===== config.mk =====
export PLATFORM = asap7
export DESIGN_NAME = snow64_int_vector_caster
export DESIGN_NICKNAME = d
export VERILOG_FILES = /design/src/rtl/snow64_int_vector_caster.sv
export SDC_FILE = /design/constraint.sdc
export NUM_CORES = 2
export LEC_CHECK = 0
export CORE_MARGIN = 1
export CORE_UTILIZATION = 35
export CORNER = TC
export CTS_BUF_LIST = BUFx4_ASAP7_75t_R BUFx8_ASAP7_75t_R BUFx16f_ASAP7_75t_R
export DETAILED_ROUTE_END_ITERATION = 16
export DONT_BUFFER_PORTS = 1
export PLACE_DENSITY = 0.63
export SETUP_SLACK_MARGIN = 10.0
export SYNTH_ARGS = -nofsm -noshare
export SYNTH_HDL_FRONTEND = slang
export SYNTH_SLANG_ARGS = --single-unit

===== constraint.sdc =====
# times in ps, capacitances in fF
create_clock -name clk -period 493 [get_ports clk]
set_clock_uncertainty 5 [all_clocks]
set_input_delay 49.3 -clock clk [delete_from_list [all_inputs] [get_ports clk]]
set_output_delay 49.3 -clock clk [all_outputs]
set_load 1 [all_outputs]

===== src/rtl/snow64_int_vector_caster.sv =====
// snow64_int_vector_caster
//
// Converts a packed vector of integer elements from one element size and
// signedness to another, one destination element per clock.
//
// Elements are packed with element k at bits [k*bits +: bits], so element 0
// sits in the LSBs. Each destination element i takes source element i, widens
// it to 64 bits (signed or zero extension from the source signedness), then
// resizes it to the destination width. Destination slots that have no
// matching source element are zero. Source elements beyond the destination
// count are dropped.
//
// Optional feature, selected by the SNOW64_CPU_CAST_SATURATE_EN macro:
//   undefined : each element is the low dst_bits of the widened value
//   defined   : each element clamps to the destination range, using the
//               destination signedness
//
// Ports
//   clk             in   rising-edge clock
//   rst_n           in   synchronous active-low reset
//   in_valid        in   request present
//   in_ready        out  block can accept a request (IDLE only)
//   in_data         in   source vector, VEC_WIDTH bits
//   in_src_type     in   source type: 0 unsigned, 1 signed, 2 bfloat16, 3 reserved
//   in_src_int_size in   source element size: 0/1/2/3 = 8/16/32/64 bits
//   in_dst_type     in   destination type code
//   in_dst_int_size in   destination element size code
//   out_valid       out  result present (DONE only)
//   out_ready       in   consumer takes the result
//   out_data        out  result vector, VEC_WIDTH bits
//   out_err         out  unsupported type; result is zero
//
// State | meaning
// ------+-------------------------------------------------------------
// IDLE  | waiting for a request, in_ready high
// BUSY  | producing one destination element per cycle (or flagging error)
// DONE  | result held on out_data/out_err until out_ready

module snow64_int_vector_caster #(
    parameter int VEC_WIDTH = 256
) (
    input  logic                 clk,
    input  logic                 rst_n,
    input  logic                 in_valid,
    output logic                 in_ready,
    input  logic [VEC_WIDTH-1:0] in_data,
    input  logic [1:0]           in_src_type,
    input  logic [1:0]           in_src_int_size,
    input  logic [1:0]           in_dst_type,
    input  logic [1:0]           in_dst_int_size,
    output logic                 out_valid,
    input  logic                 out_ready,
    output logic [VEC_WIDTH-1:0] out_data,
    output logic                 out_err
);

    // Counter must hold element counts up to VEC_WIDTH/8 inclusive.
    localparam int CNT_W = $clog2(VEC_WIDTH / 8) + 1;

    typedef enum logic [1:0] {
        IDLE = 2'd0,
        BUSY = 2'd1,
        DONE = 2'd2
    } state_t;

    state_t               state_q;
    logic [CNT_W-1:0]     cnt_q;
    logic [VEC_WIDTH-1:0] data_q;
    logic [1:0]           src_size_q;
    logic [1:0]           dst_size_q;
    logic                 src_sgn_q;
    logic                 type_err_q;
    logic [VEC_WIDTH-1:0] res_q;
    logic [VEC_WIDTH-1:0] res_d;
    logic                 err_q;

    logic [6:0]           src_bits;
    logic [6:0]           dst_bits;
    logic [CNT_W-1:0]     n_src;
    logic [CNT_W-1:0]     n_dst;
    logic [63:0]          dst_mask;
    logic [15:0]          src_sh;
    logic [15:0]          dst_sh;
    logic [63:0]          src_word;
    logic [63:0]          ext;
    logic [63:0]          elem;

`ifdef SNOW64_CPU_CAST_SATURATE_EN
    logic                 dst_sgn_q;
    logic signed [64:0]   val;
    logic signed [64:0]   dmax;
    logic signed [64:0]   dmin;
    logic signed [64:0]   sat;
`else
    // Truncation does not depend on destination signedness.
    logic                 unused_dst_sgn;
    assign unused_dst_sgn = in_dst_type[0];
`endif

    assign in_ready  = (state_q == IDLE);
    assign out_valid = (state_q == DONE);
    assign out_data  = res_q;
    assign out_err   = err_q;

    always_comb begin
        src_bits = 7'd8;
        n_src    = CNT_W'(VEC_WIDTH / 8);
        case (src_size_q)
            2'd0:    begin src_bits = 7'd8;  n_src = CNT_W'(VEC_WIDTH / 8);  end
            2'd1:    begin src_bits = 7'd16; n_src = CNT_W'(VEC_WIDTH / 16); end
            2'd2:    begin src_bits = 7'd32; n_src = CNT_W'(VEC_WIDTH / 32); end
            default: begin src_bits = 7'd64; n_src = CNT_W'(VEC_WIDTH / 64); end
        endcase

        dst_bits = 7'd8;
        n_dst    = CNT_W'(VEC_WIDTH / 8);
        dst_mask = 64'h0000_0000_0000_00FF;
        case (dst_size_q)
            2'd0: begin
                dst_bits = 7'd8;  n_dst = CNT_W'(VEC_WIDTH / 8);
                dst_mask = 64'h0000_0000_0000_00FF;
            end
            2'd1: begin
                dst_bits = 7'd16; n_dst = CNT_W'(VEC_WIDTH / 16);
                dst_mask = 64'h0000_0000_0000_FFFF;
            end
            2'd2: begin
                dst_bits = 7'd32; n_dst = CNT_W'(VEC_WIDTH / 32);
                dst_mask = 64'h0000_0000_FFFF_FFFF;
            end
            default: begin
                dst_bits = 7'd64; n_dst = CNT_W'(VEC_WIDTH / 64);
                dst_mask = 64'hFFFF_FFFF_FFFF_FFFF;
            end
        endcase
    end

    // Element extraction and widening for the current counter position.
    always_comb begin
        src_sh   = 16'(cnt_q) * 16'(src_bits);
        dst_sh   = 16'(cnt_q) * 16'(dst_bits);
        src_word = 64'(data_q >> src_sh);
        ext      = src_word;
        case (src_size_q)
            2'd0:    ext = {{56{src_sgn_q & src_word[7]}},  src_word[7:0]};
            2'd1:    ext = {{48{src_sgn_q & src_word[15]}}, src_word[15:0]};
            2'd2:    ext = {{32{src_sgn_q & src_word[31]}}, src_word[31:0]};
            default: ext = src_word;
        endcase
    end

`ifdef SNOW64_CPU_CAST_SATURATE_EN
    // 65-bit signed compare so that unsigned 64-bit sources above 2^63 and
    // an unsigned 64-bit destination maximum are both representable.
    always_comb begin
        val  = {src_sgn_q & ext[63], ext};
        dmax = 65'sd255;
        dmin = 65'sd0;
        case (dst_size_q)
            2'd0: begin
                dmax = dst_sgn_q ? 65'sd127 : 65'sd255;
                dmin = dst_sgn_q ? -65'sd128 : 65'sd0;
            end
            2'd1: begin
                dmax = dst_sgn_q ? 65'sd32767 : 65'sd65535;
                dmin = dst_sgn_q ? -65'sd32768 : 65'sd0;
            end
            2'd2: begin
                dmax = dst_sgn_q ? 65'sd2147483647 : 65'sd4294967295;
                dmin = dst_sgn_q ? -65'sd2147483648 : 65'sd0;
            end
            default: begin
                dmax = dst_sgn_q ? 65'sh0_7FFF_FFFF_FFFF_FFFF : 65'sh0_FFFF_FFFF_FFFF_FFFF;
                dmin = dst_sgn_q ? 65'sh1_8000_0000_0000_0000 : 65'sd0;
            end
        endcase
        if (val > dmax) begin
            sat = dmax;
        end else if (val < dmin) begin
            sat = dmin;
        end else begin
            sat = val;
        end
        elem = (cnt_q < n_src) ? (sat[63:0] & dst_mask) : 64'd0;
    end
`else
    always_comb begin
        elem = (cnt_q < n_src) ? (ext & dst_mask) : 64'd0;
    end
`endif

    // Result is cleared on accept, so each new element can simply be OR-ed in.
    assign res_d = res_q | (VEC_WIDTH'(elem) << dst_sh);

    always_ff @(posedge clk) begin
        if (!rst_n) begin
            state_q    <= IDLE;
            cnt_q      <= '0;
            data_q     <= '0;
            src_size_q <= 2'd0;
            dst_size_q <= 2'd0;
            src_sgn_q  <= 1'b0;
            type_err_q <= 1'b0;
            res_q      <= '0;
            err_q      <= 1'b0;
        end else begin
            case (state_q)
                IDLE: begin
                    if (in_valid) begin
                        data_q     <= in_data;
                        src_size_q <= in_src_int_size;
                        dst_size_q <= in_dst_int_size;
                        src_sgn_q  <= in_src_type[0];
                        type_err_q <= in_src_type[1] | in_dst_type[1];
                        cnt_q      <= '0;
                        res_q      <= '0;
                        err_q      <= 1'b0;
                        state_q    <= BUSY;
                    end
                end
                BUSY: begin
                    if (type_err_q) begin
                        err_q   <= 1'b1;
                        res_q   <= '0;
                        state_q <= DONE;
                    end else begin
                        res_q <= res_d;
                        if (cnt_q == n_dst - CNT_W'(1)) begin
                            state_q <= DONE;
                        end else begin
                            cnt_q <= cnt_q + CNT_W'(1);
                        end
                    end
                end
                DONE: begin
                    if (out_ready) begin
                        state_q <= IDLE;
                    end
                end
                default: state_q <= IDLE;
            endcase
        end
    end

`ifdef SNOW64_CPU_CAST_SATURATE_EN
    always_ff @(posedge clk) begin
        if (!rst_n) begin
            dst_sgn_q <= 1'b0;
        end else if (state_q == IDLE && in_valid) begin
            dst_sgn_q <= in_dst_type[0];
        end
    end
`endif

endmodule

==> impl_metrics.json <==
{
  "die-area_um2": 1640,
  "period_needed_ps": 552,
  "drc": 0,
  "worstHoldPathType": "input port to flip-flop",
  "drive_gt1_frac": 0.522,
  "cts-root-buf": "BUFx8",
  "yosysMostFrequentCell": "DFFHQNx1",
  "cts_buffers": 30,
  "cts_tree": "built",
  "grt-ovfl-total": 0,
  "p_sw_frac": 0.359,
  "wl_um": 22300,
  "place_area_um2": 551,
  "cts_sinks": 527,
  "cts-htree-levels": 1,
  "finalMaxSlewViolations": 29,
  "clk_pin_slew_ps": 19,
  "fmax_mhz": 1810,
  "ys_top_cells_by_count": "DFFHQNx1, INVx1, OA211x2",
  "port_buffers": 0,
  "rsz0062_at_grt": "yes",
  "worstSetupStartpointType": "flip-flop",
  "r2r-end": "out_data[245]$_SDFFE_PN0P_",
  "pwr-share-comb": 0.433,
  "grt_pass1_vias": 43841,
  "dp_hpwl_um": 16900,
  "postRouteAntennaNets": 0,
  "die_h_um": 40.5,
  "yosys.area.top_type": "DFFHQNx1",
  "switchingPower_mw": 1.56,
  "synth_top_area_frac": 0.297,
  "fin_ws_ps": -58.8,
  "slew-limit-headroom": -0.0422,
  "yosys_warnings": 1,
  "grt_max_degree": 214,
  "track_usage": 0.152,
  "cp_data_arrival_time_ps": 638,
  "cts_buffer_depth": 3,
  "vias": 52685,
  "pin_count": 527,
  "clkPwrFrac": 0.235,
  "setup_tns_ps": -11028,
  "fin_crit_sh": 1.12,
  "power.density_nw_per_um2": 6650,
  "grt_pass1_wl_um": 29700,
  "min_from": "rst_n",
  "p_leak_nw": 647,
  "first_pass_iters": 6,
  "viasPerCell": 8.96,
  "min_path_cells": 3,
  "synth_area_um2": 518,
  "power.internal_mw": 2.79,
  "finalHoldViolations": 0,
  "synthArstFlopShare": 0,
  "outcome": "complete, but fails checks",
  "worst-setup-path-type": "flip-flop to flip-flop",
  "synth_area_leaders": "DFFHQNx1, OA211x2, BUFx2",
  "clk_latency_ps": 119,
  "ff2ff_path_depth": 15,
  "syn_area_per_cell_um2": 0.124,
  "reg2reg_from": "src_size_q[0]$_SDFFE_PN0P_",
  "power_frac_seq": 0.332,
  "violations": "slew limit, setup timing",
  "synth_nets": 4457,
  "n_antenna_cell": 0,
  "final_area_um2": 655,
  "irDropWorstVdd_uv": 4130,
  "syn_to_final_growth_pct": 26.4,
  "die_w_um": 40.5,
  "wire_per_inst_um": 3.79,
  "drtIter0Drc": 1794,
  "start_util": 0.352,
  "place_ws_ps": -41.3,
  "syn_inst": 4189,
  "tightest_slew_ps": 334,
  "synth_flop_cell": "DFFHQNx1",
  "holdPathEnd": "data_q[59]$_SDFFE_PN0P_",
  "gp_congestion": 0.761,
  "path_max_fanout": 8,
  "cap_violations": 0,
  "required_ps": 580,
  "rrSetupSlack_ps": -59,
  "synth_seq_cells": 527,
  "ys_seq_area_frac": 0.297,
  "setup_viol": 255,
  "core_um2": 1470,
  "rows": 142,
  "end_kind": "flip-flop",
  "fin_nets": 5769,
  "yosysUniqueCellTypes": 47
}
==> worst max-delay path: stages (launching register included) <==
cell and delay, ps:
DFFHQNx2 61, BUFx6f 24, AO21x2 35, OAI21x1 30
BUFx3 29, BUFx6f 22, OR3x1 30, AND4x1 27
OA221x2 43, AOI22x1 29, BUFx6f 27, AOI22x1 23
BUFx3 35, OA21x2 23, OA221x2 50, OAI22x1 21
==> what timing repair did <==
| action | 4_1_cts | 5_1_grt |
|---|---|---|
| hold endpoints to repair | 271 | 92 |
| pin swaps | 30 | 64 |
| cloned | 2 | 9 |
| hold buffers | 949 | 166 |
| resized for setup | 33 | 59 |
| endpoints found under the setup margin | 254 | 256 |
| setup buffers | 10 | 18 |
==> sequential cells by signal, indices dropped and copies added (netlist names) <==
signal,count
state_q,2
data_q,256
cnt_q,6
src_size_q,2
dst_size_q,2
src_sgn_q,1
out_err,1
out_data,256
type_err_q,1
==> cells in the final DEF, fill, tap and decap left out, types with 110 or more instances in the layout <==
cell type  Yosys  final
DFFHQNx1     527    525
OR3x1        175    173
AO21x1       220    216
OA21x2       191    191
OR2x2        191    191
OA211x2      415    415
AO32x1       110    110
INVx1        425    425
BUFx3         48    450
NAND2x1      238    237
AO221x1      125    122
OAI22x1      151    151
AND3x1       139    135
BUFx2        372   1116
BUFx6f         9    117
AND2x2       151    146
==> logic make-up (layout without fill, tap and decap cells) <==
kind of cell              after synthesis  after routing  share of synthesized area
and+or+nand+nor                      1143           1145                      0.199
AOI/OAI and AO/OA                    1650           1651                      0.402
xor gates and xnor gates                2              2                   0.000619
buffers and inverters                 867           2200                      0.101
DFF                                   527            527                      0.297
==> layer usage <==
| metal | vias up | track usage | wire (µm) |
|---|---|---|---|
| M2 | 27934 | 0.317 | 6900 |
| M3 | 5776 | 0.294 | 10200 |
| M6 | 14 | 0.00165 | 41 |
| M1 | 17998 | - | - |
| M4 | 914 | 0.0770 | 3760 |
| M5 | 49 | 0.0547 | 1300 |
| M7 | - | 0.00305 | 47 |
==> metrics by stage <==
step           total power, mW  utilization  hold slack, ps  cells
3_3_place_gp              3.06        0.374            47.0   4671
3_5_place_dp              3.06        0.374            47.6   4671
5_1_grt                   4.41        0.445            1.05   5881
4_1_cts                   4.23        0.433           -29.8   5688
6_report                  4.35        0.445            1.22   5881
2_1_floorplan             2.62            -            45.9   4189
==> worst max path at each step <==
stage               cells past startpoint                          to                       start  slack, ps
floorplan                              13  out_data[190]$_SDFFE_PN0P_  src_size_q[0]$_SDFFE_PN0P_         13
global placement                       14  out_data[187]$_SDFFE_PN0P_  src_size_q[0]$_SDFFE_PN0P_        -40
detailed placement                     14  out_data[186]$_SDFFE_PN0P_  src_size_q[0]$_SDFFE_PN0P_        -41
CTS                                    14  out_data[250]$_SDFFE_PN0P_  src_size_q[0]$_SDFFE_PN0P_        -43
global route                           16   out_data[95]$_SDFFE_PN0P_  src_size_q[0]$_SDFFE_PN0P_        -61
finish                                 15  out_data[245]$_SDFFE_PN0P_  src_size_q[0]$_SDFFE_PN0P_        -59
==> power groups by stage <==
stage                     registers, mW  logic (mW)  clock network [mW]
after floorplan                    1.47        1.15                   0
after global placement             1.49        1.57                   0
after CTS                          1.44        1.76                1.03
after detailed placement           1.49        1.58                   0
final                              1.45        1.89                1.02
after global routing               1.44        1.91                1.06
==> layout make-up <==
type                            count  area (µm²)
Sequential cell                   527         154
Tap cell                          356        10.4
Clock inverter                     14        2.99
Inverter                          428        18.8
Multi-Input combinational cell   2798         313
Timing Repair Buffer             1716         144
Fill cell                        7018         817
Clock buffer                       42        11.7
No activity file was read; power rests on OpenSTA's default activity.
